<file path="src/rtl/fetch_pkg.sv">
// Shared types and defaults for the fetch-stage sequencer.
package fetch_pkg;

   typedef enum logic {
      FETCH = 1'b0,
      DRAIN = 1'b1
   } fetch_state_e;

   localparam logic [31:0] RESET_PC_DEF  = 32'h0000_0000;
   localparam logic [31:0] NOP_INSTR_DEF = 32'h0000_0013;
   localparam logic [31:0] PC_STEP       = 32'd4;

   // Redirect targets are forced onto a word boundary.
   function automatic logic [31:0] align_word(input logic [31:0] addr);
      return {addr[31:2], 2'b00};
   endfunction

endpackage

</file>
<file path="src/rtl/fetch_skid.sv">
// One-entry (pc, instr) holding buffer used while ID is stalled.
module fetch_skid
   import fetch_pkg::*;
(
   input  logic        clk,
   input  logic        rst,
   input  logic        load_i,
   input  logic        clear_i,
   input  logic [31:0] pc_i,
   input  logic [31:0] instr_i,
   output logic        valid_o,
   output logic [31:0] pc_o,
   output logic [31:0] instr_o
);

   logic        valid_q, valid_d;
   logic [31:0] pc_q, pc_d;
   logic [31:0] instr_q, instr_d;

   // Clear beats load so a redirect always empties the entry.
   always_comb begin
      valid_d = valid_q;
      pc_d    = pc_q;
      instr_d = instr_q;
      if (clear_i) begin
         valid_d = 1'b0;
      end else if (load_i) begin
         valid_d = 1'b1;
         pc_d    = pc_i;
         instr_d = instr_i;
      end
   end

   // Entry registers with synchronous reset.
   always_ff @(posedge clk) begin
      if (rst) begin
         valid_q <= 1'b0;
         pc_q    <= 32'h0;
         instr_q <= 32'h0;
      end else begin
         valid_q <= valid_d;
         pc_q    <= pc_d;
         instr_q <= instr_d;
      end
   end

   assign valid_o = valid_q;
   assign pc_o    = pc_q;
   assign instr_o = instr_q;

endmodule

</file>
<file path="src/rtl/fetch_ctrl.sv">
// Fetch-stage sequencer: owns the PC, issues imem requests, applies
// redirects/stalls and presents the IF/ID payload.
//
//   state | meaning
//   ------+------------------------------------------------------------
//   FETCH | normal sequential fetching; redirect applied immediately
//   DRAIN | redirect arrived mid-request; finish old request, drop data
module fetch_ctrl
   import fetch_pkg::*;
#(
   parameter logic [31:0] RESET_PC  = RESET_PC_DEF,
   parameter logic [31:0] NOP_INSTR = NOP_INSTR_DEF
) (
   input  logic        clk,
   input  logic        rst,
   input  logic        redirect_en,
   input  logic [31:0] redirect_pc,
   input  logic        stall_i,
   output logic        imem_req,
   output logic [31:0] imem_addr,
   input  logic        imem_ready,
   input  logic [31:0] imem_rdata,
   output logic        if_valid,
   output logic [31:0] if_pc,
   output logic [31:0] if_instr,
   output logic        flush_ifid,
   output logic        flush_idex,
   output logic        misalign_err
);

   fetch_state_e state_q, state_d;
   logic [31:0]  pc_q, pc_d;
   logic [31:0]  pend_pc_q, pend_pc_d;
   logic         if_valid_q, if_valid_d;
   logic [31:0]  if_pc_q, if_pc_d;
   logic [31:0]  if_instr_q, if_instr_d;
   logic         misalign_q, misalign_d;

   logic         skid_load, skid_clear, skid_valid;
   logic [31:0]  skid_pc, skid_instr;
   logic         fire;
   logic [31:0]  target;

   fetch_skid u_skid (
      .clk     (clk),
      .rst     (rst),
      .load_i  (skid_load),
      .clear_i (skid_clear),
      .pc_i    (pc_q),
      .instr_i (imem_rdata),
      .valid_o (skid_valid),
      .pc_o    (skid_pc),
      .instr_o (skid_instr)
   );

   // Draining must keep the request up; in FETCH a full skid throttles it.
   assign imem_req   = ~rst & ((state_q == DRAIN) | ~skid_valid);
   assign imem_addr  = pc_q;
   assign fire       = imem_req & imem_ready;
   assign target     = align_word(redirect_pc);
   assign flush_ifid = redirect_en & ~rst;
   assign flush_idex = redirect_en & ~rst;

   // Next-state arbitration: redirect > drain > stall > skid replay > fetch.
   always_comb begin
      state_d    = state_q;
      pc_d       = pc_q;
      pend_pc_d  = pend_pc_q;
      if_valid_d = if_valid_q;
      if_pc_d    = if_pc_q;
      if_instr_d = if_instr_q;
      misalign_d = redirect_en & (redirect_pc[1:0] != 2'b00);
      skid_load  = 1'b0;
      skid_clear = 1'b0;

      if (redirect_en) begin
         if_valid_d = 1'b0;
         if_instr_d = NOP_INSTR;
         skid_clear = 1'b1;
         if (!imem_req || imem_ready) begin
            pc_d    = target;
            state_d = FETCH;
         end else begin
            // Address must stay put until the in-flight request completes.
            pend_pc_d = target;
            state_d   = DRAIN;
         end
      end else if (state_q == DRAIN) begin
         if_valid_d = 1'b0;
         if_instr_d = NOP_INSTR;
         if (imem_ready) begin
            pc_d    = pend_pc_q;
            state_d = FETCH;
         end
      end else if (stall_i) begin
         if (fire) begin
            skid_load = 1'b1;
            pc_d      = pc_q + PC_STEP;
         end
      end else if (skid_valid) begin
         if_valid_d = 1'b1;
         if_pc_d    = skid_pc;
         if_instr_d = skid_instr;
         skid_clear = 1'b1;
      end else if (fire) begin
         if_valid_d = 1'b1;
         if_pc_d    = pc_q;
         if_instr_d = imem_rdata;
         pc_d       = pc_q + PC_STEP;
      end else begin
         if_valid_d = 1'b0;
         if_instr_d = NOP_INSTR;
      end
   end

   // State and payload registers with synchronous reset.
   always_ff @(posedge clk) begin
      if (rst) begin
         state_q    <= FETCH;
         pc_q       <= RESET_PC;
         pend_pc_q  <= RESET_PC;
         if_valid_q <= 1'b0;
         if_pc_q    <= 32'h0;
         if_instr_q <= NOP_INSTR;
         misalign_q <= 1'b0;
      end else begin
         state_q    <= state_d;
         pc_q       <= pc_d;
         pend_pc_q  <= pend_pc_d;
         if_valid_q <= if_valid_d;
         if_pc_q    <= if_pc_d;
         if_instr_q <= if_instr_d;
         misalign_q <= misalign_d;
      end
   end

   assign if_valid     = if_valid_q;
   assign if_pc        = if_pc_q;
   assign if_instr     = if_instr_q;
   assign misalign_err = misalign_q;

endmodule
</file>
<file path="config.mk">
export PLATFORM = ihp-sg13g2
export DESIGN_NAME = fetch_ctrl
export DESIGN_NICKNAME = d
export VERILOG_FILES = /design/src/rtl/fetch_pkg.sv /design/src/rtl/fetch_skid.sv /design/src/rtl/fetch_ctrl.sv
export SDC_FILE = /design/constraint.sdc
export NUM_CORES = 1
export LEC_CHECK = 0
export ABC_CLOCK_PERIOD_IN_PS = 2550
export BUFFER_PORTS_ARGS = -buffer_cell sg13g2_buf_2
export CAP_MARGIN = 5
export CORE_MARGIN = 20
export CORE_UTILIZATION = 55
export DETAILED_ROUTE_END_ITERATION = 12
export GPL_ROUTABILITY_DRIVEN = 0
export PLACE_DENSITY = 0.9
export SYNTH_ARGS = -nofsm -noshare
export SYNTH_HDL_FRONTEND = slang
export SYNTH_SLANG_ARGS = --single-unit
</file>
<file path="constraint.sdc">
create_clock -name clk -period 2.55 [get_ports clk]
set_input_delay 0.3825 -clock clk [delete_from_list [all_inputs] [get_ports clk]]
set_output_delay 0.3825 -clock clk [all_outputs]
set_load 0.02 [all_outputs]
</file>
==> flow_metrics.tcl, run 1 <==
set metrics [dict create \
    status "finished, violations left" \
    violations "max-fanout violations" \
    drt-pass1-iter-count 4 \
    port_buffers 165 \
    grt_pass1_wl_um 63160 \
    die_h_um 218.8 \
    max_freq_ghz 0.5276 \
    min_path_type "input pin to flip-flop" \
    arrival_ns 2.16 \
    fin_crit_sh 0.7432 \
    drive_gt1_frac 0.1415 \
    crit_start "imem_addr[3]$_SDFFE_PP0P_" \
    final_util 0.7084 \
    fin_nets 1615 \
    drc 0 \
    grt_pass1_vias 9225 \
    cts-resized-gates 0 \
    clock_latency_ns 0.37 \
    avgViaCountPerCell 6.022 \
    die_area_um2 47860 \
    yosys_warnings 1 \
    io_pins 170 \
    cap_violations 0 \
    cts_htree_levels 5 \
    post-cts-setup-buffers 0 \
    path_max_fanout 8 \
    finClkSkew_ns 0.006224 \
    grt_start_max_net_pins 17 \
    rows 46 \
    ys_seq_area_frac 0.5240 \
    syn_area_um2 17580 \
    cts_tree "done" \
    synthCells 1130 \
    rsz0062_at_grt "false" \
    ys.flop_type "dfrbpq_1" \
    ys_ff_latch 188 \
    reg2reg_depth 6 \
    cp-end-kind "flip-flop" \
    final_hold_viol_count 0 \
    vdd_drop_max_mv 4.670 \
    synth_area_leaders "dfrbpq_1 52%, nand2_1 9.5%, a21oi_1 7.1%" \
    synth_top_area_cell "dfrbpq_1" \
    grt_overflow 0 \
    ant_nets 0 \
    clockBufferDepth 3 \
    routed_wl_um 40970 \
    max_slew_margin 0.7856 \
    synthDistinctLibCells 29 \
    antenna_found_initial 0 \
    area_delta_synth_final_pct 25.14 \
    worst_pin_slew_ns 0.5376 \
    synth_top_area_frac 0.5240 \
    grt.total_usage 0.1128 \
    clock_sinks 188 \
    cts-hold-fix-buffers 0 \
    yosysMostFrequentCell "nand2_1" \
    worstSetupPathType "flip-flop to flip-flop" \
    reg2reg_to "imem_addr[18]$_SDFFE_PP0P_" \
    report.final.setup_viol 0 \
    leakage_uw 0.6903 \
    power.density_nw_per_um2 340.4 \
    cts.clk_slew.worst_paths_ns 0.03 \
    initial_core_util 0.5661 \
    critPathCapture "imem_addr[18]$_SDFFE_PP0P_" \
    cts_root_buffer "buf_8" \
    slew_violations 0 \
    startpoint_type "flip-flop" \
    period_needed_ns 1.895 \
    tapCellCount 0 \
    diodes 0 \
    r2r_setup_slack_ns 0.65 \
    core_um2 31050 \
    worst_ep_required_time_ns 2.81 \
    vias 9322 \
    hpwl_um 31180 \
    synthTopCellsByCount "230 x nand2_1, 188 x dfrbpq_1, 137 x a21oi_1" \
    drt-initial-drc-count 590 \
    die_w_um 218.8 \
    syn_avg_cell_area_um2 15.55 \
    cts_buffers 49 \
    final.setup.tns_ns 0 \
    drv_fanout 1 \
    drt-wirelength-per-cell_um 26.46 \
    r2r_start "imem_addr[3]$_SDFFE_PP0P_" \
]
registers in the layout, summed over array words and instances, names as in the netlist:
register / flops
u_skid.valid_o: 1
state_q: 1
imem_addr: 30
if_pc: 30
pend_pc_q: 30
u_skid.instr_o: 32
u_skid.pc_o: 30
if_instr: 32
misalign_err: 1
if_valid: 1
worst max-delay path, stage by stage, from the launching register on:
cell      delay, ns
dfrbpq_1       0.28
nand3_1        0.32
nor4_2         0.40
nand4_1        0.26
or4_1          0.23
a221oi_1       0.19
or2_1          0.11
worst min path at each step:
stage | start | end | slack, ns | cells past startpoint
2_1_floorplan | pend_pc_q[10]$_SDFFE_PP0P_ | pend_pc_q[10]$_SDFFE_PP0P_ | 0.28 | 2
3_3_place_gp | pend_pc_q[29]$_SDFFE_PP0P_ | pend_pc_q[29]$_SDFFE_PP0P_ | 0.28 | 2
3_5_place_dp | pend_pc_q[29]$_SDFFE_PP0P_ | pend_pc_q[29]$_SDFFE_PP0P_ | 0.29 | 2
4_1_cts | imem_ready | state_q$_SDFF_PP0_ | 0.15 | 2
5_1_grt | imem_ready | state_q$_SDFF_PP0_ | 0.14 | 2
6_report | imem_ready | state_q$_SDFF_PP0_ | 0.17 | 2
layout by cell type (no fill, tap or decap), types with 5 or more instances in the layout:
| cell | Yosys | final |
|---|---|---|
| a21o_1 | 5 | 5 |
| a21oi_1 | 137 | 137 |
| a221oi_1 | 40 | 40 |
| a22oi_1 | 18 | 18 |
| and2_1 | 11 | 11 |
| buf_1 | 114 | 131 |
| buf_16 | 0 | 16 |
| buf_2 | 7 | 168 |
| buf_8 | 3 | 33 |
| dfrbpq_1 | 188 | 188 |
| inv_1 | 20 | 24 |
| mux2_1 | 27 | 27 |
| nand2_1 | 230 | 230 |
| nand2b_1 | 10 | 10 |
| nand3_1 | 11 | 11 |
| nand4_1 | 7 | 7 |
| nor2_1 | 89 | 89 |
| nor2b_1 | 47 | 47 |
| nor3_1 | 73 | 73 |
| nor4_1 | 9 | 9 |
| o21ai_1 | 60 | 60 |
| tiehi | 1 | 188 |
logic make-up after synthesis:
logic type             Yosys count  share of synthesized area
flip-flops                     188                     0.5240
AO/OA/AOI/OAI                  260                     0.1494
other                            2                  0.0008259
multiplexers                    27                    0.02787
buffers and inverters          144                    0.06091
AND/OR/NAND/NOR                509                     0.2369
power breakdown:
| part | switching [uW] | internal, uW |
|---|---|---|
| Sequential | 54.7 | 4110 |
| Clock | 930 | 1870 |
| Combinational | 341 | 185 |
per-layer routing:
layer,global-route usage,share of wire,up-vias,wire (um)
Metal5,0,0.000049,-,2
Metal4,0.004788,0.058,4,2379
Metal3,0.1713,0.43,386,17780
Metal2,0.2887,0.51,4293,20800
Metal1,-,-,4639,-
metrics by stage:
| stage | instance area, um2 | hold WS (ns) | setup WS, ns | total power (uW) | std cells |
|---|---|---|---|---|---|
| after global routing | 21990 | 0.1351 | 0.5763 | 7684 | 1548 |
| final | 21990 | 0.1663 | 0.6548 | 7486 | 1548 |
| after global placement | 20470 | 0.2840 | 0.7298 | 4684 | 1495 |
| after CTS | 21990 | 0.1513 | 0.7262 | 7481 | 1548 |
| after floorplan | 18960 | 0.2755 | 1.053 | 4503 | 1320 |
| after detailed placement | 20470 | 0.2865 | 0.6351 | 4703 | 1495 |
area by class of cell:
type	instances	area [um2]
Sequential cell	188	9210
Fill cell	1461	9054
Multi-Input combinational cell	796	7281
Timing Repair Buffer	299	2475
Clock buffer	49	1504
Tie cell	192	1393
Inverter	20	108.9
Clock inverter	4	21.77
Power figures use the tool's default switching activity.
==> inputs of run 2 (changes only) <==
ABC_CLOCK_PERIOD_IN_PS = 1700   (was 2550)
CORE_UTILIZATION = 52   (was 55)
PLACE_DENSITY = 0.89   (was 0.9)
clock period = 1.7 ns   (was 2.55 ns; I/O delays follow)
==> flow_metrics.tcl, run 2 (synthesis gave the netlist of run 1 again) <==
set metrics [dict create \
    status "finished, violations left" \
    io_pins 170 \
    min_path_type "input pin to flip-flop" \
    power.total_uw 11220 \
    worst_pin_slew_ns 0.3154 \
    post-cts-setup-buffers 0 \
    port_buffers 165 \
    critical-path-top-delay-family "simple AND/OR/NAND/NOR gates" \
    clock_latency_ns 0.37 \
    path_max_fanout 8 \
    grt_pass1_wl_um 63100 \
    cts_buffers 49 \
    die_w_um 223.9 \
    rows 47 \
    finClkSkew_ns 0.004936 \
    die_h_um 223.9 \
    place_area_um2 20650 \
    cts_tree "done" \
    worstSetupPathType "flip-flop to flip-flop" \
    hpwl_um 31600 \
    cts_htree_levels 5 \
    cts_root_buffer "buf_8" \
    r2r_setup_slack_ns 0.02 \
    cts.clk_slew.worst_paths_ns 0.03 \
    clockBufferDepth 3 \
    cpPeakStageDelay_ns 0.33 \
    report.final.setup_viol 0 \
    startpoint_type "flip-flop" \
    fin_nets 1638 \
    leakage_uw 0.7736 \
    cp-end-kind "flip-flop" \
    ant_nets 0 \
    final_common_cell "nand2_1" \
    final_cell_mix "230 x nand2_1, 188 x dfrbpq_1, 188 x tiehi" \
    avgViaCountPerCell 5.915 \
    vdd_drop_max_mv 23.19 \
    die_area_um2 50110 \
    diodes 0 \
    arrival_ns 1.92 \
    grt_overflow 0 \
    slew_violations 0 \
    max_freq_ghz 0.5969 \
    antenna_found_initial 0 \
    power.density_nw_per_um2 505.7 \
    violations "max-fanout violations" \
    whs_ns 0.06126 \
    drive_gt1_frac 0.1407 \
    fin_area_um2 22190 \
    drc 0 \
    initial_core_util 0.5395 \
    rsz0062_at_grt "true" \
    max_slew_margin 0.8742 \
    vias 9292 \
    tapCellCount 0 \
    drt-initial-drc-count 565 \
    fin_crit_sh 0.9855 \
    drt-wirelength-per-cell_um 25.97 \
    crit_buf_inv 0 \
    crit_chain "nand4_1 -> nor3_1 -> nand4_1 -> a21oi_1 -> nor3_1 -> nand2b_1" \
    grt.total_usage 0.1066 \
    drv_fanout 1 \
    routed_wl_um 40800 \
    cp_slowest_cell "nor3_1" \
    cap_violations 0 \
    area_delta_synth_final_pct 26.24 \
    period_needed_ns 1.675 \
    final_hold_viol_count 0 \
    worst_ep_required_time_ns 1.94 \
    grt_pass1_vias 9386 \
    core_um2 32580 \
    grt_start_max_net_pins 17 \
    clock_sinks 188 \
    drt-pass1-iter-count 5 \
]
[run 2: worst paths after layout]
kind,from,end,cells past startpoint
worst min register to register,pend_pc_q[13]$_SDFFE_PP0P_,pend_pc_q[13]$_SDFFE_PP0P_,2
worst max-delay path,imem_addr[10]$_SDFFE_PP0P_,imem_addr[16]$_SDFFE_PP0P_,6
worst min-delay path,redirect_pc[1],misalign_err$_SDFF_PP0_,3
worst max register to register,imem_addr[10]$_SDFFE_PP0P_,imem_addr[16]$_SDFFE_PP0P_,6
[run 2: where the power goes]
part / internal (uW) / total (uW) / switching (uW)
Clock: 2800 / 4180 / 1380
Sequential: 6160 / 6230 / 68.9
Combinational: 285 / 811 / 526
[run 2: final cells by class]
| class | count | area, um2 |
|---|---|---|
| Clock buffer | 49 | 1504 |
| Clock inverter | 4 | 21.77 |
| Fill cell | 1568 | 10390 |
| Inverter | 20 | 108.9 |
| Multi-Input combinational cell | 796 | 7292 |
| Sequential cell | 188 | 9210 |
| Tie cell | 192 | 1393 |
| Timing Repair Buffer | 322 | 2658 |
[run 2: worst register-to-register path: stages (launching register included)]
cell,delay (ns)
dfrbpq_1,0.26
nand4_1,0.30
nor3_1,0.33
nand4_1,0.30
a21oi_1,0.18
nor3_1,0.08
nand2b_1,0.11
[run 2: routing by layer]
| metal | vias up | wire length [um] | global-route usage |
|---|---|---|---|
| Metal4 | 3 | 2412 | 0.004256 |
| Metal1 | 4687 | - | - |
| Metal3 | 403 | 17460 | 0.1635 |
| Metal2 | 4199 | 20890 | 0.2710 |
| Metal5 | - | 36 | 0 |
[run 2: what timing repair did]
item                                    4_1_cts  5_1_grt
endpoints found under the setup margin        0        2
hold buffers                                  0        0
resized for setup                             0        1
[run 2: per-stage QoR]
| step | TNS, ns | worst slack [ns] | std cells | util |
|---|---|---|---|---|
| floorplan | 0 | 0.2028 | 1320 | - |
| global placement | 0 | 0.2023 | 1518 | 0.6340 |
| detailed placement | 0 | 0.1179 | 1518 | 0.6340 |
| CTS | 0 | 0.07010 | 1571 | 0.6808 |
| global route | -0.004444 | -0.004444 | 1571 | 0.6811 |
| finish | 0 | 0.02462 | 1571 | 0.6811 |
==> inputs of run 3 (changes only) <==
HOLD_SLACK_MARGIN = 0.1   (was unset)
==> flow_metrics.tcl, run 3 (synthesis gave the netlist of run 1 again) <==
set metrics [dict create \
    status "finished, violations left" \
    violations "max-fanout violations" \
    cts_root_buffer "buf_8" \
    cp_slowest_cell "nor3_1" \
    cpPeakStageDelay_ns 0.31 \
    vdd_drop_max_mv 32.11 \
    drt-initial-drc-count 728 \
    clock_latency_ns 0.37 \
    clock_sinks 188 \
    drv_fanout 1 \
    area_delta_synth_final_pct 32.29 \
    drt-pass1-iter-count 5 \
    leakage_uw 0.7407 \
    drc 0 \
    grt.total_usage 0.1116 \
    cts_htree_levels 5 \
    worst_pin_slew_ns 0.3012 \
    grt_overflow 0 \
    die_h_um 223.9 \
    period_needed_ns 1.648 \
    startpoint_type "flip-flop" \
    port_buffers 165 \
    report.final.setup_viol 0 \
    grt_start_max_net_pins 17 \
    rsz0062_at_grt "true" \
    routed_wl_um 42730 \
    rows 47 \
    fin_nets 1703 \
    ant_nets 0 \
    tapCellCount 0 \
    avgViaCountPerCell 5.939 \
    cp-end-kind "flip-flop" \
    max_slew_margin 0.8799 \
    hpwl_um 31600 \
    core_um2 32580 \
    worst_ep_required_time_ns 1.94 \
    die_w_um 223.9 \
    final_cell_mix "230 x nand2_1, 188 x dfrbpq_1, 188 x tiehi" \
    power.density_nw_per_um2 487.6 \
    place_ws_ns 0.1179 \
    crit_chain "nand4_1 -> nor3_1 -> nand4_1 -> a21oi_1 -> nor3_1 -> nand2b_1" \
    die_area_um2 50110 \
    initial_core_util 0.5395 \
    finClkSkew_ns 0.007232 \
    path_max_fanout 8 \
    cap_violations 0 \
    final_common_cell "nand2_1" \
    cts_tree "done" \
    final_hold_viol_count 0 \
    final_cells 1636 \
    dp.cells 1518 \
    antenna_found_initial 0 \
    max_freq_ghz 0.6068 \
    worstSetupPathType "flip-flop to flip-flop" \
    drt-wirelength-per-cell_um 26.12 \
    diodes 0 \
    post-cts-setup-buffers 0 \
    fin_crit_sh 0.9694 \
    cts_buffers 49 \
    whs_ns 0.1688 \
    arrival_ns 1.89 \
    io_pins 170 \
    grt_pass1_wl_um 66230 \
    power.total_uw 11340 \
    grt_pass1_vias 9789 \
    min_path_type "input pin to flip-flop" \
    cts.clk_slew.worst_paths_ns 0.03 \
    clockBufferDepth 3 \
    slew_violations 0 \
    drive_gt1_frac 0.1357 \
    setup_slack_ns 0.05204 \
    vias 9717 \
]
[run 3: changes by cell type in the layout (fill, tap and decap cells not counted), sizes merged]
cell,previous run,this run
dlygate4sd3,0,65
[run 3: what timing repair did]
action / CTS / global route
gates resized for setup: 0 / 2
endpoints found under the setup margin: 0 / 3
hold buffers: 64 / 1
hold endpoints to repair: 63 / 1
[run 3: final timing paths]
| check | start | end | slack (ns) | cells after the start |
|---|---|---|---|---|
| max | imem_addr[10]$_SDFFE_PP0P_ | imem_addr[16]$_SDFFE_PP0P_ | 0.05 | 6 |
| min | stall_i | u_skid.valid_o$_SDFFE_PP0P_ | 0.17 | 3 |
| max reg2reg | imem_addr[10]$_SDFFE_PP0P_ | imem_addr[16]$_SDFFE_PP0P_ | 0.05 | 6 |
| min reg2reg | u_skid.pc_o[29]$_SDFFE_PP0P_ | u_skid.pc_o[29]$_SDFFE_PP0P_ | 0.30 | 2 |
[run 3: power breakdown]
| group | switching (uW) | internal (uW) |
|---|---|---|
| clock | 1390 | 2800 |
| combinational | 549 | 365 |
| sequential | 70.5 | 6160 |
[run 3: per-layer routing]
metal	global-route usage	wire [um]	vias up
Metal5	0	15	-
Metal3	0.1661	17950	450
Metal4	0.007209	2938	5
Metal1	-	-	4819
Metal2	0.2874	21830	4443
[run 3: per-stage QoR]
stage	instance area, um2	util	TNS (ns)
2_1_floorplan	18960	-	0
3_3_place_gp	20650	0.6340	0
3_5_place_dp	20650	0.6340	0
4_1_cts	23220	0.7129	0
5_1_grt	23250	0.7138	-0.004507
6_report	23250	0.7138	0
[run 3: area by class of cell]
class / count / area [um2]
Inverter: 20 / 108.9
Tie cell: 192 / 1393
Timing Repair Buffer: 387 / 3721
Clock buffer: 49 / 1504
Fill cell: 1441 / 9324
Clock inverter: 4 / 21.77
Sequential cell: 188 / 9210
Multi-Input combinational cell: 796 / 7292
[run 3: worst max-delay path, delay by kind of cell (launching register included)]
kind,cells,cell delay (ns)
compound gates,1,0.17
flops,1,0.26
simple gates,5,1.09
